<file path="src/rtl/sort_stream_ctrl_if.sv">
`default_nettype none
//==============================================================================
// Module   : sort_stream_ctrl_if
// Function : Input/output word streams, sorter handshake and memory port bundle
//            for sort_stream_ctrl.
// Revision : 1.0
//==============================================================================
interface sort_stream_ctrl_if #(
    parameter int MN = 32,
    parameter int MW = 8
);
    logic          in_valid;
    logic [MN-1:0] in_data;
    logic          in_last;
    logic          in_ready;

    logic          out_valid;
    logic [MN-1:0] out_data;
    logic          out_last;
    logic          out_ready;

    logic          sort_start;
    logic [MW:0]   sort_num;
    logic          sort_done;

    logic          srt_wr;
    logic          srt_rd;
    logic [MW-1:0] srt_wr_addr;
    logic [MW-1:0] srt_rd_addr;
    logic [MN-1:0] srt_wr_data;

    logic          mem_wr;
    logic          mem_rd;
    logic [MW-1:0] mem_wr_addr;
    logic [MW-1:0] mem_rd_addr;
    logic [MN-1:0] mem_wr_data;
    logic [MN-1:0] mem_rd_data;

    logic          busy;
    logic          ovf;

    // Controller side
    modport slave (
        input  in_valid, in_data, in_last, out_ready, sort_done,
        input  srt_wr, srt_rd, srt_wr_addr, srt_rd_addr, srt_wr_data, mem_rd_data,
        output in_ready, out_valid, out_data, out_last, sort_start, sort_num,
        output mem_wr, mem_rd, mem_wr_addr, mem_rd_addr, mem_wr_data, busy, ovf
    );

    // Environment side
    modport master (
        output in_valid, in_data, in_last, out_ready, sort_done,
        output srt_wr, srt_rd, srt_wr_addr, srt_rd_addr, srt_wr_data, mem_rd_data,
        input  in_ready, out_valid, out_data, out_last, sort_start, sort_num,
        input  mem_wr, mem_rd, mem_wr_addr, mem_rd_addr, mem_wr_data, busy, ovf
    );
endinterface
`default_nettype wire

</file>
<file path="src/rtl/sort_stream_ctrl.sv">
`default_nettype none
//==============================================================================
// Module   : sort_stream_ctrl
// Function : Loads a word stream into sort memory, kicks the sorter, then
//            streams the sorted words back out; owns the memory port mux.
// Revision : 1.0
//==============================================================================
module sort_stream_ctrl #(
    parameter int MM = 256,
    parameter int MN = 32,
    parameter int MW = 8
) (
    input  logic              clk,
    input  logic              reset_n,
    sort_stream_ctrl_if.slave bus
);
    typedef enum logic [1:0] {
        S_LOAD   = 2'd0,
        S_KICK   = 2'd1,
        S_WAIT   = 2'd2,
        S_UNLOAD = 2'd3
    } state_t;

    localparam logic [MW:0] C_LAST_IDX = (MW+1)'(MM - 1);

    state_t        r_state;
    state_t        w_state_nxt;
    logic [MW:0]   r_wcnt;
    logic [MW:0]   r_rcnt;
    logic [MW:0]   r_cnt;
    logic [MW:0]   r_ocnt;
    logic          r_ovf;
    logic          r_rd_pend;
    logic [MN-1:0] r_fifo [2];
    logic          r_wp;
    logic          r_rp;
    logic [1:0]    r_occ;

    logic          w_in_fire;
    logic          w_batch_end;
    logic          w_out_valid;
    logic          w_pop;
    logic          w_last_out;
    logic [2:0]    w_credit;
    logic          w_rd_issue;

    assign w_in_fire   = (r_state == S_LOAD) && bus.in_valid;
    assign w_batch_end = w_in_fire && (bus.in_last || (r_wcnt == C_LAST_IDX));
    assign w_out_valid = (r_occ != 2'd0);
    assign w_pop       = w_out_valid && bus.out_ready;
    assign w_last_out  = w_out_valid && (r_ocnt == (r_cnt - 1'b1));
    // Words buffered plus the read in flight, after this cycle's pop.
    assign w_credit    = {1'b0, r_occ} + {2'b00, r_rd_pend} - {2'b00, w_pop};
    assign w_rd_issue  = (r_state == S_UNLOAD) && (r_rcnt < r_cnt) && (w_credit < 3'd2);

    always_ff @(posedge clk) begin
        if (!reset_n) begin
            r_state <= S_LOAD;
        end else begin
            r_state <= w_state_nxt;
        end
    end

    always_comb begin
        w_state_nxt     = r_state;
        bus.in_ready    = 1'b0;
        bus.sort_start  = 1'b0;
        bus.sort_num    = '0;
        bus.busy        = (r_state != S_LOAD);
        bus.ovf         = r_ovf;
        bus.out_valid   = w_out_valid;
        bus.out_data    = w_out_valid ? r_fifo[r_rp] : '0;
        bus.out_last    = w_last_out;
        bus.mem_wr      = w_in_fire;
        bus.mem_wr_addr = r_wcnt[MW-1:0];
        bus.mem_wr_data = bus.in_data;
        bus.mem_rd      = w_rd_issue;
        bus.mem_rd_addr = r_rcnt[MW-1:0];

        case (r_state)
            S_LOAD: begin
                bus.in_ready = 1'b1;
                if (w_batch_end) begin
                    // A lone word is already sorted, so skip the sorter.
                    w_state_nxt = (r_wcnt != '0) ? S_KICK : S_UNLOAD;
                end
            end
            S_KICK: begin
                bus.sort_start = 1'b1;
                bus.sort_num   = r_cnt;
                w_state_nxt    = S_WAIT;
            end
            S_WAIT: begin
                bus.sort_num = r_cnt;
                if (bus.sort_done) begin
                    w_state_nxt = S_UNLOAD;
                end
            end
            S_UNLOAD: begin
                if (w_pop && w_last_out) begin
                    w_state_nxt = S_LOAD;
                end
            end
            default: w_state_nxt = S_LOAD;
        endcase

        if ((r_state == S_KICK) || (r_state == S_WAIT)) begin
            bus.mem_wr      = bus.srt_wr;
            bus.mem_wr_addr = bus.srt_wr_addr;
            bus.mem_wr_data = bus.srt_wr_data;
            bus.mem_rd      = bus.srt_rd;
            bus.mem_rd_addr = bus.srt_rd_addr;
        end
    end

    always_ff @(posedge clk) begin
        if (!reset_n) begin
            r_wcnt    <= '0;
            r_rcnt    <= '0;
            r_cnt     <= '0;
            r_ocnt    <= '0;
            r_ovf     <= 1'b0;
            r_rd_pend <= 1'b0;
            r_wp      <= 1'b0;
            r_rp      <= 1'b0;
            r_occ     <= 2'd0;
        end else begin
            r_ovf     <= w_in_fire && !bus.in_last && (r_wcnt == C_LAST_IDX);
            r_rd_pend <= w_rd_issue;
            r_occ     <= r_occ + {1'b0, r_rd_pend} - {1'b0, w_pop};
            if (w_in_fire) begin
                r_wcnt <= r_wcnt + 1'b1;
            end
            if (w_batch_end) begin
                r_cnt <= r_wcnt + 1'b1;
            end
            if (w_rd_issue) begin
                r_rcnt <= r_rcnt + 1'b1;
            end
            if (r_rd_pend) begin
                r_wp <= ~r_wp;
            end
            if (w_pop) begin
                r_rp   <= ~r_rp;
                r_ocnt <= r_ocnt + 1'b1;
            end
            if (w_pop && w_last_out) begin
                r_wcnt <= '0;
                r_rcnt <= '0;
                r_cnt  <= '0;
                r_ocnt <= '0;
            end
        end
    end

    // Read data lands one cycle after its strobe.
    always_ff @(posedge clk) begin
        if (r_rd_pend) begin
            r_fifo[r_wp] <= bus.mem_rd_data;
        end
    end
endmodule
`default_nettype wire

</file>
<file path="src/flat_wrapper.sv">
// flat-port wrapper written by rule: the top's interface ports become plain ports
module sort_stream_ctrl_flat 
#(
    parameter int MM = 256,
    parameter int MN = 32,
    parameter int MW = 8
)
  (clk, reset_n, bus_in_valid, bus_in_data, bus_in_last, bus_out_ready, bus_sort_done, bus_srt_wr, bus_srt_rd, bus_srt_wr_addr, bus_srt_rd_addr, bus_srt_wr_data, bus_mem_rd_data, bus_in_ready, bus_out_valid, bus_out_data, bus_out_last, bus_sort_start, bus_sort_num, bus_mem_wr, bus_mem_rd, bus_mem_wr_addr, bus_mem_rd_addr, bus_mem_wr_data, bus_busy, bus_ovf);
  sort_stream_ctrl_if #(.MN(MN), .MW(MW)) bus_i ();
  input  logic clk;
  input  logic reset_n;
  input wire logic [$bits(bus_i.in_valid)-1:0] bus_in_valid;
  input wire logic [$bits(bus_i.in_data)-1:0] bus_in_data;
  input wire logic [$bits(bus_i.in_last)-1:0] bus_in_last;
  input wire logic [$bits(bus_i.out_ready)-1:0] bus_out_ready;
  input wire logic [$bits(bus_i.sort_done)-1:0] bus_sort_done;
  input wire logic [$bits(bus_i.srt_wr)-1:0] bus_srt_wr;
  input wire logic [$bits(bus_i.srt_rd)-1:0] bus_srt_rd;
  input wire logic [$bits(bus_i.srt_wr_addr)-1:0] bus_srt_wr_addr;
  input wire logic [$bits(bus_i.srt_rd_addr)-1:0] bus_srt_rd_addr;
  input wire logic [$bits(bus_i.srt_wr_data)-1:0] bus_srt_wr_data;
  input wire logic [$bits(bus_i.mem_rd_data)-1:0] bus_mem_rd_data;
  output wire logic [$bits(bus_i.in_ready)-1:0] bus_in_ready;
  output wire logic [$bits(bus_i.out_valid)-1:0] bus_out_valid;
  output wire logic [$bits(bus_i.out_data)-1:0] bus_out_data;
  output wire logic [$bits(bus_i.out_last)-1:0] bus_out_last;
  output wire logic [$bits(bus_i.sort_start)-1:0] bus_sort_start;
  output wire logic [$bits(bus_i.sort_num)-1:0] bus_sort_num;
  output wire logic [$bits(bus_i.mem_wr)-1:0] bus_mem_wr;
  output wire logic [$bits(bus_i.mem_rd)-1:0] bus_mem_rd;
  output wire logic [$bits(bus_i.mem_wr_addr)-1:0] bus_mem_wr_addr;
  output wire logic [$bits(bus_i.mem_rd_addr)-1:0] bus_mem_rd_addr;
  output wire logic [$bits(bus_i.mem_wr_data)-1:0] bus_mem_wr_data;
  output wire logic [$bits(bus_i.busy)-1:0] bus_busy;
  output wire logic [$bits(bus_i.ovf)-1:0] bus_ovf;
  assign bus_i.in_valid = bus_in_valid;
  assign bus_i.in_data = bus_in_data;
  assign bus_i.in_last = bus_in_last;
  assign bus_i.out_ready = bus_out_ready;
  assign bus_i.sort_done = bus_sort_done;
  assign bus_i.srt_wr = bus_srt_wr;
  assign bus_i.srt_rd = bus_srt_rd;
  assign bus_i.srt_wr_addr = bus_srt_wr_addr;
  assign bus_i.srt_rd_addr = bus_srt_rd_addr;
  assign bus_i.srt_wr_data = bus_srt_wr_data;
  assign bus_i.mem_rd_data = bus_mem_rd_data;
  assign bus_in_ready = bus_i.in_ready;
  assign bus_out_valid = bus_i.out_valid;
  assign bus_out_data = bus_i.out_data;
  assign bus_out_last = bus_i.out_last;
  assign bus_sort_start = bus_i.sort_start;
  assign bus_sort_num = bus_i.sort_num;
  assign bus_mem_wr = bus_i.mem_wr;
  assign bus_mem_rd = bus_i.mem_rd;
  assign bus_mem_wr_addr = bus_i.mem_wr_addr;
  assign bus_mem_rd_addr = bus_i.mem_rd_addr;
  assign bus_mem_wr_data = bus_i.mem_wr_data;
  assign bus_busy = bus_i.busy;
  assign bus_ovf = bus_i.ovf;
  sort_stream_ctrl #(.MM(MM), .MN(MN), .MW(MW)) u_core (.clk(clk), .reset_n(reset_n), .bus(bus_i));
endmodule
</file>
<file path="config.mk">
export PLATFORM = ihp-sg13g2
export DESIGN_NAME = sort_stream_ctrl_flat
export DESIGN_NICKNAME = d
export VERILOG_FILES = /design/src/rtl/sort_stream_ctrl_if.sv /design/src/rtl/sort_stream_ctrl.sv /design/src/flat_wrapper.sv
export SDC_FILE = /design/constraint.sdc
export NUM_CORES = 1
export LEC_CHECK = 0
export ABC_CLOCK_PERIOD_IN_PS = 4590
export BUFFER_PORTS_ARGS = -buffer_cell sg13g2_buf_1
export CAP_MARGIN = 15
export CORE_MARGIN = 18
export CORE_UTILIZATION = 57
export CTS_CLUSTER_SIZE = 4
export DETAILED_ROUTE_END_ITERATION = 16
export PLACE_DENSITY = 0.88
export SYNTH_ARGS = -nofsm -noshare
export SYNTH_HDL_FRONTEND = slang
export SYNTH_SLANG_ARGS = --single-unit
export TNS_END_PERCENT = 50
</file>
<file path="constraint.sdc">
create_clock -name clk -period 4.59 [get_ports clk]
set_input_delay 0.918 -clock clk [delete_from_list [all_inputs] [get_ports clk]]
set_output_delay 0.918 -clock clk [all_outputs]
set_load 0.01 [all_outputs]
</file>
=== Yosys cells after proc, flatten, opt, wreduce, memory -nomap -nowiden ===
Memory sizes are Yosys's and may differ from the RTL's. A register that Yosys moved wholly into a read port is not among the register bits.
Index checks and enable logic that the tools add are counted.

* Div/mod/pow operators: 0
* Multiply operators: 0
* Reduce and logical (&&, ||, !) cells: 19
* Muxes and demuxes: 18
* Equality and inequality tests: 8
* $lt $le $gt $ge: 2
* Bitwise gates (word level): 3
* $add $sub $neg: 8
* Shift-type cells: 0

{| class="wikitable"
|+ Operator list
! operator !! number
|-
| 2-to-1 mux 32 bit || 2
|-
| adder 9 x 1 -> 9 bit, second input constant || 3
|-
| 2-to-1 mux 8 bit || 2
|-
| == test 9 x 8 -> 1 bit, second input constant || 1
|-
| == test 9 bit || 1
|-
| logical AND 1 bit || 9
|-
| less-than comparator 9 bit || 1
|-
| 2-to-1 mux 9 bit || 1
|-
| nonzero test 9 bit || 1
|-
| subtractor 9 x 1 -> 9 bit, second input constant || 1
|-
| 2-to-1 mux 1 bit || 8
|-
| 2-to-1 mux 2 bit || 4
|-
| one-hot mux 2 bit (4 select lines) || 1
|-
| == test 2 bit, second input constant || 2
|-
| != test 2 bit, second input constant || 2
|-
| nonzero test 2 bit || 2
|-
| OR reduction 2 bit || 2
|-
| adder 2 x 1 -> 3 bit || 1
|-
| less-than comparator 3 x 2 -> 1 bit, second input constant || 1
|-
| inverter 1 bit || 3
|-
| AND reduction 3 bit || 1
|-
| subtractor 3 x 1 -> 3 bit || 1
|-
| adder 2 x 1 -> 2 bit || 1
|-
| == test 2 x 1 -> 1 bit, second input constant || 1
|-
| 5 further kinds || 6
|}

* Bits in writable memories: 64
* Latch bits: 0
* Output and inout port bits: 97
* Memory bits (read-only): 0
* Word-level logic and storage cells: 69
* Memories kept: 1
* Input bits: 120
* Register bits after elaboration: 44

{| class="wikitable"
|+ Memories
! name !! words !! bits a word !! rd ports !! clocked after memory_dff !! wr ports !! line !! RTL
|-
| u_core.r_fifo || 2 || 32 || 1 || 1 || 1 || sort_stream_ctrl.sv:34 || <nowiki>logic [MN-1:0] r_fifo [2];</nowiki>
|}

=== Depth between registers and ports, before layout ===
Gate-level depths: netlist of the first run.

* Word-level depth: 6
* Mapped depth: 10
* Mapped depth without buffers: 8

=== Least setup slack after synthesis of the first run ===
OpenSTA, ideal clock, no wires.

* Path kind: input-to-output
* Start: in bus_out_ready
* End: out bus_mem_rd
* Setup slack: 2.170 ns
* Data required time: 3.672 ns
* Arrival time: 1.502 ns
* Stages on the path: 6
* Cell sequence: nor2b_1 -> o21ai_1 -> nand4_1 -> a21oi_1 -> buf_1 -> a21o_1

* Word-level cells in the longest chain between the ends: 5

{| class="wikitable"
|+ Ends and longest elaborated chain
! item !! line !! RTL
|-
| from (decl) || flat_wrapper.sv:15 || <nowiki>input wire logic [$bits(bus_i.out_ready)-1:0] bus_out_ready;</nowiki>
|-
| logical AND 1 bit || sort_stream_ctrl.sv:50 || <nowiki>assign w_pop = w_out_valid && bus.out_ready;</nowiki>
|-
| subtractor 3 x 1 -> 3 bit || sort_stream_ctrl.sv:53 || <nowiki>assign w_credit = {1'b0, r_occ} + {2'b00, r_rd_pend} - {2'b00, w_pop};</nowiki>
|-
| less-than comparator 3 x 2 -> 1 bit || sort_stream_ctrl.sv:54 || <nowiki>assign w_rd_issue = (r_state == S_UNLOAD) && (r_rcnt < r_cnt) && (w_credit < 3'd2);</nowiki>
|-
| logical AND 1 bit || sort_stream_ctrl.sv:54 ||
|-
| 2-to-1 mux 1 bit || sort_stream_ctrl.sv:107 || <nowiki>if ((r_state == S_KICK) || (r_state == S_WAIT)) begin</nowiki>
|-
| to (decl) || flat_wrapper.sv:30 || <nowiki>output wire logic [$bits(bus_i.mem_rd)-1:0] bus_mem_rd;</nowiki>
|}

Every way passes these cells.

=== Final worst setup path of the first run ===
* Start: reg u_core.r_state[0]
* End: out bus_mem_wr_data[16]

* Word-level cells in the longest chain between the ends: 3
* Elaborated cells between the ends (all ways): 4

{| class="wikitable"
|+ Ends and longest elaborated chain
! item !! line !! RTL
|-
| from (decl) || sort_stream_ctrl.sv:26 || <nowiki>state_t r_state;</nowiki>
|-
| from (signal assigned) || sort_stream_ctrl.sv:60 || <nowiki>r_state <= w_state_nxt;</nowiki>
|-
| == test 2 x 1 -> 1 bit / == test 2 bit (equally long branches) || sort_stream_ctrl.sv:107 ||
|-
| logical OR 1 bit (*) || sort_stream_ctrl.sv:107 ||
|-
| 2-to-1 mux 32 bit (*) || sort_stream_ctrl.sv:107 ||
|-
| to (decl) || flat_wrapper.sv:33 || <nowiki>output wire logic [$bits(bus_i.mem_wr_data)-1:0] bus_mem_wr_data;</nowiki>
|}

Mark *: on every way between the ends. The rest lies on a longest branch, timed or not.

==> results of run 1 <==
==> layer usage <==
layer	wire length [µm]	share of wire	track usage
Metal2	13400	0.56	0.269
Metal3	10100	0.42	0.150
Metal4	455	0.019	0.00128
Metal5	0	0	0
==> logic make-up after synthesis <==
kind of cell | Yosys count | share of synthesized area
AND/OR/NAND/NOR | 236 | 0.184
XOR/XNOR | 44 | 0.0550
buffers and inverters | 67 | 0.0671
multiplexers | 110 | 0.172
AO/OA/AOI/OAI | 74 | 0.0620
other | 1 | 0.000625
flip-flops | 109 | 0.460
==> cells in the mapped netlist, types with 2 or more instances <==
cell type / count
nor3_1: 4
buf_8: 2
dfrbpq_1: 109
buf_1: 37
or3_1: 2
nand3b_1: 2
or2_1: 3
a21o_1: 5
and4_1: 5
o21ai_1: 12
buf_2: 5
nor4_1: 2
inv_1: 11
nor2_1: 28
nor2_2: 29
nand3_1: 7
xor2_1: 23
a221oi_1: 4
xnor2_1: 21
nand2b_1: 41
mux2_1: 110
buf_4: 6
nor2b_1: 15
buf_16: 6
a22oi_1: 2
a21oi_1: 50
nand2_1: 61
and2_1: 21
nand4_1: 9
==> sequential cells by signal (all words and copies together), names as in the netlist, named ones only <==
name and cells:
u_core.r_state 2, u_core.r_wcnt 9, u_core.r_wp 1, u_core.r_fifo 64
u_core.r_rcnt 9, u_core.r_rp 1, u_core.r_cnt 9, u_core.r_occ 2
u_core.bus.ovf 1, u_core.r_ocnt 9, u_core.r_rd_pend 1
==> power by group through the flow <==
stage / registers (mW) / clock network, mW / logic (mW)
2_1_floorplan: 1.37 / 0 / 0.224
3_3_place_gp: 1.38 / 0 / 0.298
3_5_place_dp: 1.38 / 0 / 0.307
4_1_cts: 1.37 / 0.801 / 0.310
5_1_grt: 1.37 / 0.834 / 0.340
6_report: 1.37 / 0.790 / 0.310
==> worst max-delay path by stage <==
stage	startpoint	end	slack, ns	cells past startpoint
after CTS	u_core.r_state[0]	bus_mem_wr_data[16]	1.88	6
after detailed placement	bus_out_ready	bus_mem_rd	1.95	7
after floorplan	bus_out_ready	bus_mem_rd	2.17	6
final	u_core.r_state[0]	bus_mem_wr_data[16]	1.91	6
after global placement	bus_out_ready	bus_mem_rd	1.94	7
after global routing	u_core.r_state[0]	bus_mem_wr_data[16]	1.75	6
==> cell usage in the layout, fill, tap and decap left out, types with 2 or more instances in the layout <==
master / instances
nor4_1: 2
nand3b_1: 2
mux2_1: 110
buf_1: 261
a21o_1: 5
nor2_2: 29
a22oi_1: 2
nand2_1: 61
nor2_1: 28
dfrbpq_1: 109
nand2b_1: 41
or2_1: 3
tiehi: 109
xor2_1: 23
a221oi_1: 4
inv_1: 14
buf_16: 16
nor3_1: 4
o21ai_1: 12
a21oi_1: 50
nor2b_1: 15
nand4_1: 9
and4_1: 5
nand3_1: 7
xnor2_1: 21
and2_1: 21
or3_1: 2
==> layout make-up <==
class,instances,area [µm²]
Fill cell,887,5530
Multi-Input combinational cell,464,5490
Sequential cell,109,5340
Timing Repair Buffer,261,1890
Tie cell,109,791
Clock buffer,17,749
Inverter,11,59.9
Clock inverter,3,16.3
==> per-stage QoR <==
step	total power [mW]	cells	hold slack (ns)
after floorplan	1.60	749	0.299
after global placement	1.68	954	0.308
after detailed placement	1.69	954	0.310
after CTS	2.48	974	0.318
after global routing	2.55	974	0.322
final	2.47	974	0.316
==> impl_metrics.csv, run 1 <==
group,metric,value,unit
status,outcome,"finished, violations left",
status,violations,"max-fanout violations",
clock_tree,clockBufferDepth,2,
power_and_ir_drop,p_sw,0.442,mW
hold_path,worstHoldStart,"u_core.r_fifo[1][17]",
floorplan,tap_cells,0,
sta,drv_fanout,1,
power_and_ir_drop,pwr-share-seq,0.555,
clock_tree,root_buffer,"buf_8",
route,drtIter0Drc,266,
power_and_ir_drop,p_int,2.03,mW
setup_path,max_stage_delay,0.25,ns
synth,ys_warn_count,1,
hold_path,worstHoldPathCells,1,
sta,fmax,373,MHz
power_and_ir_drop,power.share.combinational,0.125,
floorplan,die-area,32000,µm²
clock_tree,cts_buffers,17,
setup_path,crit_slowest_cell,"buf_1",
setup_path,cp-start-kind,"flop",
floorplan,die_y,179,µm
sta,timing.final.crit_share,0.584,
placement,gp_congestion,0.608,
setup_path,rr_endpoint,"u_core.r_wcnt[0]",
grt,grt_usage,0.102,
sta,rsz0062_at_grt,"false",
route,wl,23.9,mm
synth,postSynthCellCount,641,
placement,post-place-ws,1.95,ns
clock_tree,cts_setup_buffers,0,
cells_and_area,diodes,0,
synth,synth_area_leaders,"dfrbpq_1 (46%), mux2_1 (17%), a21oi_1 (3.9%)",
clock_tree,postCtsHoldBufs,0,
sta,finClkSkew,0.00691,ns
power_and_ir_drop,pwr-share-clk,0.320,
route,avgViaCountPerCell,5.26,
power_and_ir_drop,ir_drop,15300,µV
synth,netlist_area,11600,µm²
setup_path,end_kind,"output pin",
synth,ys_ff_latch,109,
clock_tree,cts_resized,0,
power_and_ir_drop,powerDensity,172,nW/µm²
sta,slew_headroom,0.872,
setup_path,crit_buf_inv,4,
floorplan,start_util,0.585,
cells_and_area,layout.nets,1093,
route,num_vias,5119,
setup_path,crit_path_frequent_cell,"buf_1",
setup_path,rrSetupSlack,2.56,ns
power_and_ir_drop,switching_share,0.179,
power_and_ir_drop,p_leak,433,nW
setup_path,required,3.67,ns
setup_path,cp_cell_sequence,"xor2_1 -> buf_1 -> buf_1 -> buf_1 -> mux2_1 -> buf_1",
setup_path,rr_startpoint,"u_core.r_cnt[0]",
setup_path,critPathArrivalTime,1.76,ns
placement,placed_area,13600,µm²
job,cap_viol_max_count,0,
synth,yosysSeqAreaShare,0.460,
floorplan,die_x,179,µm
grt,grt_antenna_before_repair,0,
sta,layout_setup_ws,1.91,ns
synth,synth_top_area_cell,"dfrbpq_1",
route,wire_per_inst,24.6,µm
route,drt.antenna.violating_nets,0,
cells_and_area,layout-drive-gt1-share,0.0544,
setup_path,reg2reg_depth,9,
sta,final_hold_viol_count,0,
sta,finalSetupViolCount,0,
grt,grt_pass1_wl,37.1,mm
grt,grt_max_degree,17,
synth,synth_cell_types,38,
grt,grt_pass1_vias,5428,
placement,port_buffers,216,
hold_path,hold_class,"flop to flop",
grt,overflow,0,
setup_path,worstPathMaxFanout,8,
setup_path,crit_family,"buffers and inverters",
cells_and_area,final_util,0.722,
cells_and_area,area_delta_synth_final,23.4,%
sta,setup_tns,0,ns
route,drc,0,
clock_tree,cts_tree,"done",
sta,max_slew.worst_pin.slew,0.322,ns
cells_and_area,finalInstanceArea,14300,µm²
floorplan,core.rowCount,37,
placement,dp_hpwl,18.9,mm
synth,synth.avg_cell_area,18.1,µm²
floorplan,coreArea,19900,µm²
floorplan,ios,217,
clock_tree,htreeDepth,4,
clock_tree,cts.sinks,109,
sta,report.final.slew_viol_count,0,
route,dr.pass1.iters,4,
sta,period_needed,2.68,ns
clock_tree,clk_pin_slew_worst_paths,0.03,ns
synth,synth_flop_cell,"dfrbpq_1",
setup_path,critical_path_class,"flop to output pin",
synth,synth_top_area_share,0.460,
clock_tree,clk_latency,0.30,ns
hold_path,min_to,"u_core.r_fifo[1][17]",
(Power assumes the default switching activity.)
==> run 2: changes to the inputs <==
ABC_AREA = 1   (was unset)
ABC_CLOCK_PERIOD_IN_PS = 2600   (was 4590)
CORE_UTILIZATION = 53   (was 57)
PLACE_DENSITY = 0.83   (was 0.88)
clock period = 2.6 ns   (was 4.59 ns; I/O delays follow)
==> run 2 against run 1 <==
Net effect: the run still ends with max-fanout violations unresolved; die area is 4.1% higher; total power increased by 120%; synthesized cell count grew 20%; combinational power grew to 5.3 times the previous value; critical endpoint is now bus_out_last.
==> impl_metrics.csv, run 2 <==
group,metric,value,unit
placement,post-place-ws,0.593,ns
synth,synth.avg_cell_area,14.7,µm²
sta,timing.final.crit_share,0.797,
sta,finalSetupViolCount,0,
clock_tree,clk_latency,0.29,ns
floorplan,core.rowCount,38,
sta,layout_setup_ws,0.527,ns
power_and_ir_drop,power.share.combinational,0.304,
hold_path,hold_class,"flop to flop",
placement,port_buffers,216,
setup_path,end_kind,"output pin",
job,cap_viol_max_count,0,
status,outcome,"finished, violations left",
grt,grt_pass1_vias,5863,
route,wl,24.2,mm
floorplan,die-area,33300,µm²
clock_tree,cts_buffers,17,
setup_path,critical_path_class,"flop to output pin",
route,drt.antenna.violating_nets,0,
synth,synth_top_area_share,0.470,
cells_and_area,diodes,0,
synth,synth_cell_types,31,
sta,period_needed,2.07,ns
synth,netlist_area,11400,µm²
cells_and_area,largest_register_ffs,64,
grt,grt_pass1_wl,38.0,mm
synth,synth_flop_cell,"dfrbpq_1",
cells_and_area,layout.nets,1248,
placement,gp_congestion,0.585,
route,top_layer_used,"Metal4",
power_and_ir_drop,powerDensity,376,nW/µm²
synth,synth_area_leaders,"dfrbpq_1 (47%), o21ai_1 (8.3%), nand2_1 (7.2%)",
setup_path,critPathArrivalTime,1.55,ns
clock_tree,root_buffer,"buf_8",
power_and_ir_drop,p_sw,1.48,mW
floorplan,die_x,182,µm
route,avgViaCountPerCell,4.98,
sta,slew_headroom,0.897,
floorplan,tap_cells,0,
power_and_ir_drop,p_leak,494,nW
route,drc,0,
clock_tree,cts_tree,"done",
power_and_ir_drop,switching_share,0.273,
route,wl_metal3,9.80,mm
floorplan,die_y,182,µm
power_and_ir_drop,pwr-share-clk,0.256,
synth,yosysSeqAreaShare,0.470,
sta,hold_ws,0.286,ns
placement,placed_area,13600,µm²
route,num_vias,5626,
sta,report.final.slew_viol_count,0,
setup_path,required,2.08,ns
cells_and_area,top_register,"u_core.r_fifo",
power_and_ir_drop,pwr-share-seq,0.441,
synth,ys_ff_latch,109,
synth,synth_top_area_cell,"dfrbpq_1",
cells_and_area,most-common-layout-cells,"buf_1 (266), nand2_1 (112), inv_1 (110)",
sta,final_hold_viol_count,0,
sta,finClkSkew,0.00404,ns
power_and_ir_drop,p_int,3.93,mW
setup_path,cp-start-kind,"flop",
floorplan,coreArea,21000,µm²
route,drt-metal2-wl,13.9,mm
route,wire_per_inst,21.4,µm
setup_path,timing.critical_path.from,"u_core.r_cnt[1]",
power_and_ir_drop,ir_drop,4900,µV
sta,setup_tns,0,ns
clock_tree,clk_pin_slew_worst_paths,0.03,ns
sta,rsz0062_at_grt,"false",
clock_tree,postCtsHoldBufs,0,
route,dr.pass1.iters,4,
cells_and_area,layout-drive-gt1-share,0.0700,
clock_tree,cts.sinks,109,
grt,grt_usage,0.0985,
floorplan,ios,217,
grt,grt_max_degree,17,
floorplan,start_util,0.542,
clock_tree,cts_setup_buffers,0,
setup_path,rr_startpoint,"u_core.r_cnt[1]",
clock_tree,htreeDepth,4,
cells_and_area,n_fill_cell,1040,
cells_and_area,finalInstanceArea,14400,µm²
cells_and_area,area_delta_synth_final,26.5,%
synth,ys_warn_count,1,
sta,fmax,482,MHz
synth,ys_top_cells_by_count,"nand2_1 (112), dfrbpq_1 (109), inv_1 (107), o21ai_1 (104), a21oi_1 (72)",
route,wl_metal4,449,µm
clock_tree,cts_resized,0,
synth,yosysMostFrequentCell,"nand2_1",
synth,postSynthCellCount,772,
clock_tree,clockBufferDepth,2,
route,drtIter0Drc,265,
sta,drv_fanout,1,
status,violations,"max-fanout violations",
hold_path,worstHoldStart,"u_core.r_fifo[0][7]",
setup_path,worstPathMaxFanout,7,
cells_and_area,layout_commonest_cell,"buf_1",
grt,overflow,0,
grt,grt_antenna_before_repair,0,
sta,max_slew.worst_pin.slew,0.258,ns
placement,dp_hpwl,20.3,mm
-- run 2: cell count changes after synthesis, moves of 7 or more --
cell | previous run | this run
a21oi_1 | 50 | 72
and2_1 | 21 | 4
inv_1 | 11 | 107
mux2_1 | 110 | 32
nand2_1 | 61 | 112
nand2_2 | 0 | 7
nand2b_1 | 41 | 3
nand3_1 | 7 | 15
nor2_1 | 28 | 64
nor2b_1 | 15 | 5
nor3_2 | 1 | 8
o21ai_1 | 12 | 104
xor2_1 | 23 | 2
-- run 2: cell type report --
type / count / area [µm²] / share of cell area
sequential: 109 / 5340 / 0.371
multi-input combinational: 508 / 4880 / 0.340
timing repair buffer: 270 / 1970 / 0.137
tie: 109 / 791 / 0.0550
clock buffer: 17 / 749 / 0.0521
inverter: 113 / 630 / 0.0438
clock inverter: 3 / 16.3 / 0.00114
-- run 2: cells by family (layout without fill, tap and decap cells) --
logic type | Yosys count | after routing | synth area share
AOI/OAI and AO/OA | 185 | 185 | 0.150
xor gates and xnor gates | 24 | 24 | 0.0307
and+or+nand+nor | 267 | 267 | 0.198
buffers and inverters | 154 | 403 | 0.0999
DFF | 109 | 109 | 0.470
other | 1 | 109 | 0.000639
muxes | 32 | 32 | 0.0511
-- run 2: final timing paths --
kind / cells after the start / end / slack [ns]
worst min register to register: 2 / u_core.r_fifo[0][7] / 0.29
worst max register to register: 12 / u_core.r_rcnt[2] / 0.74
worst max-delay path: 9 / bus_out_last / 0.53
worst min-delay path: 2 / u_core.r_fifo[0][7] / 0.29
-- run 2: critical path, cell delays in order (launching register included) --
cell      delay (ns)
dfrbpq_1        0.25
nor2_2          0.12
nand3_1         0.17
nand2_1         0.09
xnor2_1         0.10
nand2_1         0.06
nor2_1          0.09
nand3_1         0.13
nor2_1          0.13
buf_1           0.12
-- run 2: metal layers --
metal,track usage,vias to the layer above
Metal1,-,3160
Metal5,0,-
Metal3,0.143,90
Metal2,0.265,2376
Metal4,0.000406,0
-- run 2: power by group through the flow --
stage          Combinational, mW  Clock, mW  Sequential (mW)
4_1_cts                     1.66       1.41             2.38
5_1_grt                     1.83       1.47             2.39
3_3_place_gp                1.62          0             2.39
6_report                    1.64       1.38             2.38
3_5_place_dp                1.65          0             2.40
2_1_floorplan               1.09          0             2.38
-- run 2: metrics by stage --
stage | cells | total power, mW | utilization
2_1_floorplan | 880 | 3.46 | -
3_3_place_gp | 1109 | 4.02 | 0.649
3_5_place_dp | 1109 | 4.05 | 0.649
4_1_cts | 1129 | 5.45 | 0.686
5_1_grt | 1129 | 5.69 | 0.686
6_report | 1129 | 5.41 | 0.686
==> run 3: changes to the inputs <==
ABC_CLOCK_PERIOD_IN_PS = 1840   (was 2600)
CORE_UTILIZATION = 48   (was 53)
PLACE_DENSITY = 0.79   (was 0.83)
clock period = 1.84 ns   (was 2.6 ns; I/O delays follow)
==> run 3 against run 2 <==
Net effect: the flow still finishes with violations (max-fanout violations); sequential power grew 42%; final cell count grew 2.3%; die area grew 8.3%; critical path depth is the same; count of clock-buffer cells in the layout is the same; worst setup slack lost 0.50 ns; clock power grew 42%; register-to-register slack lost 0.65 ns; critical endpoint is now bus_mem_rd.
==> impl_metrics.csv, run 3 (synthesis results as in run 2) <==
group,metric,value,unit
setup_path,cp-start-kind,"flop",
floorplan,die_x,190,µm
cells_and_area,n_fill_cell,1257,
cells_and_area,layout_commonest_cell,"buf_1",
grt,grt_max_degree,17,
clock_tree,clockBufferDepth,2,
clock_tree,cts.sinks,109,
sta,slew_headroom,0.913,
cells_and_area,diodes,0,
route,drt.antenna.violating_nets,0,
sta,hold_ws,0.222,ns
cells_and_area,layout-drive-gt1-share,0.0840,
floorplan,die_y,190,µm
setup_path,critPathArrivalTime,1.45,ns
placement,placedCellCount,1117,
sta,fmax,551,MHz
grt,grt_antenna_before_repair,0,
sta,period_needed,1.81,ns
grt,overflow,0,
cells_and_area,area_delta_synth_final,28.9,%
placement,dp_hpwl,20.2,mm
cells_and_area,layout.nets,1274,
job,cap_viol_max_count,0,
route,avgViaCountPerCell,5.07,
floorplan,tap_cells,0,
clock_tree,postCtsHoldBufs,0,
sta,rsz0062_at_grt,"true",
floorplan,die-area,36100,µm²
sta,max_slew.worst_pin.slew,0.218,ns
floorplan,ios,217,
placement,port_buffers,216,
cells_and_area,most-common-layout-cells,"buf_1 (283), inv_1 (110), nand2_1 (109), tiehi (109)",
sta,drv_fanout,1,
clock_tree,cts_buffers,17,
cells_and_area,top_register,"u_core.r_fifo",
grt,grt_pass1_wl,38.4,mm
route,wl,24.5,mm
setup_path,end_kind,"output pin",
clock_tree,root_buffer,"buf_8",
clock_tree,clk_pin_slew_worst_paths,0.03,ns
power_and_ir_drop,powerDensity,531,nW/µm²
cells_and_area,largest_register_ffs,64,
status,outcome,"finished, violations left",
hold_path,worstHoldPathCells,2,
route,wire_per_inst,21.2,µm
grt,grt_usage,0.0910,
route,num_vias,5861,
sta,finalSetupViolCount,0,
sta,final_hold_viol_count,0,
power_and_ir_drop,p_leak,614,nW
route,drtIter0Drc,352,
hold_path,hold_class,"input port to flop",
route,dr.pass1.iters,4,
route,drc,0,
floorplan,start_util,0.489,
sta,report.final.slew_viol_count,0,
clock_tree,htreeDepth,4,
power_and_ir_drop,ir_drop,11400,µV
cells_and_area,stdcell_count,1155,
setup_path,worstPathMaxFanout,5,
clock_tree,cts_tree,"done",
floorplan,coreArea,23200,µm²
sta,finClkSkew,0.0178,ns
status,violations,"max-fanout violations",
setup_path,reg2reg_depth,17,
sta,timing.final.crit_share,0.986,
grt,grt_pass1_vias,5875,
floorplan,core.rowCount,40,
setup_path,critical_path_class,"flop to output pin",
setup_path,required,1.47,ns
clock_tree,clk_latency,0.30,ns
placement,gp_congestion,0.615,
[run 3: changes by cell type in the layout (fill, tap and decap cells not counted), moves of 2 or more]
cell	previous run	this run
inv_2	5	3
nand2_1	112	109
inv_4	1	3
buf_2	4	10
buf_1	266	283
nand2_2	7	10
buf_8	1	3
dfrbpq_1	109	104
dfrbpq_2	0	5
[run 3: repair_timing]
action                     4_1_cts  5_1_grt
setup buffers                    2       16
resized for setup                2       12
setup endpoints to repair        2       33
pin swaps                        2       14
[run 3: where the power goes]
part           switching (mW)  internal [mW]
Clock                   0.659           1.31
Sequential             0.0878           3.28
Combinational            1.39           1.06
Total                    2.14           5.64
[run 3: per-stage QoR]
stage,util,TNS [ns],total power [mW],setup WS (ns),instance area (µm²)
after floorplan,-,0,4.89,0.262,12100
after detailed placement,0.590,0,5.78,0.104,13700
after CTS,0.624,-0.00289,7.78,-0.00289,14500
after global routing,0.631,-0.283,8.20,-0.104,14600
final,0.631,0,7.78,0.0250,14600
after global placement,0.590,0,5.74,0.137,13700
[run 3: cell type report]
| class | count | area (µm²) | area share |
|---|---|---|---|
| Inverter | 113 | 637 | 0.0435 |
| Sequential cell | 109 | 5350 | 0.365 |
| Multi-Input combinational cell | 508 | 4900 | 0.334 |
| Clock buffer | 17 | 749 | 0.0512 |
| Clock inverter | 3 | 16.3 | 0.00111 |
| Tie cell | 109 | 791 | 0.0540 |
| Timing Repair Buffer | 296 | 2210 | 0.151 |
[run 3: layer usage]
layer	vias to the layer above	wire length, µm	GRT usage	part of all wire
Metal1	3216	-	-	-
Metal2	2555	14000	0.244	0.57
Metal3	90	9920	0.133	0.40
Metal4	0	632	0	0.026
Metal5	-	0	0	0
[run 3: critical path, stage by stage, from the launching register on]
cell and delay, ns:
dfrbpq_2 0.20, nor2_2 0.06, nor2_2 0.11, xnor2_1 0.16
nand2_2 0.10, xnor2_1 0.13, nor3_2 0.15, nand2_2 0.09
o21ai_1 0.06, buf_2 0.11
[run 3: path summary, 6_finish.rpt]
path | from | to | slack (ns)
max | u_core.r_occ[1] | bus_mem_rd | 0.03
max reg2reg | u_core.r_occ[1] | u_core.r_ocnt[8] | 0.09
min reg2reg | u_core.r_rp | u_core.r_rp | 0.29
min | bus_in_last | u_core.bus.ovf | 0.22
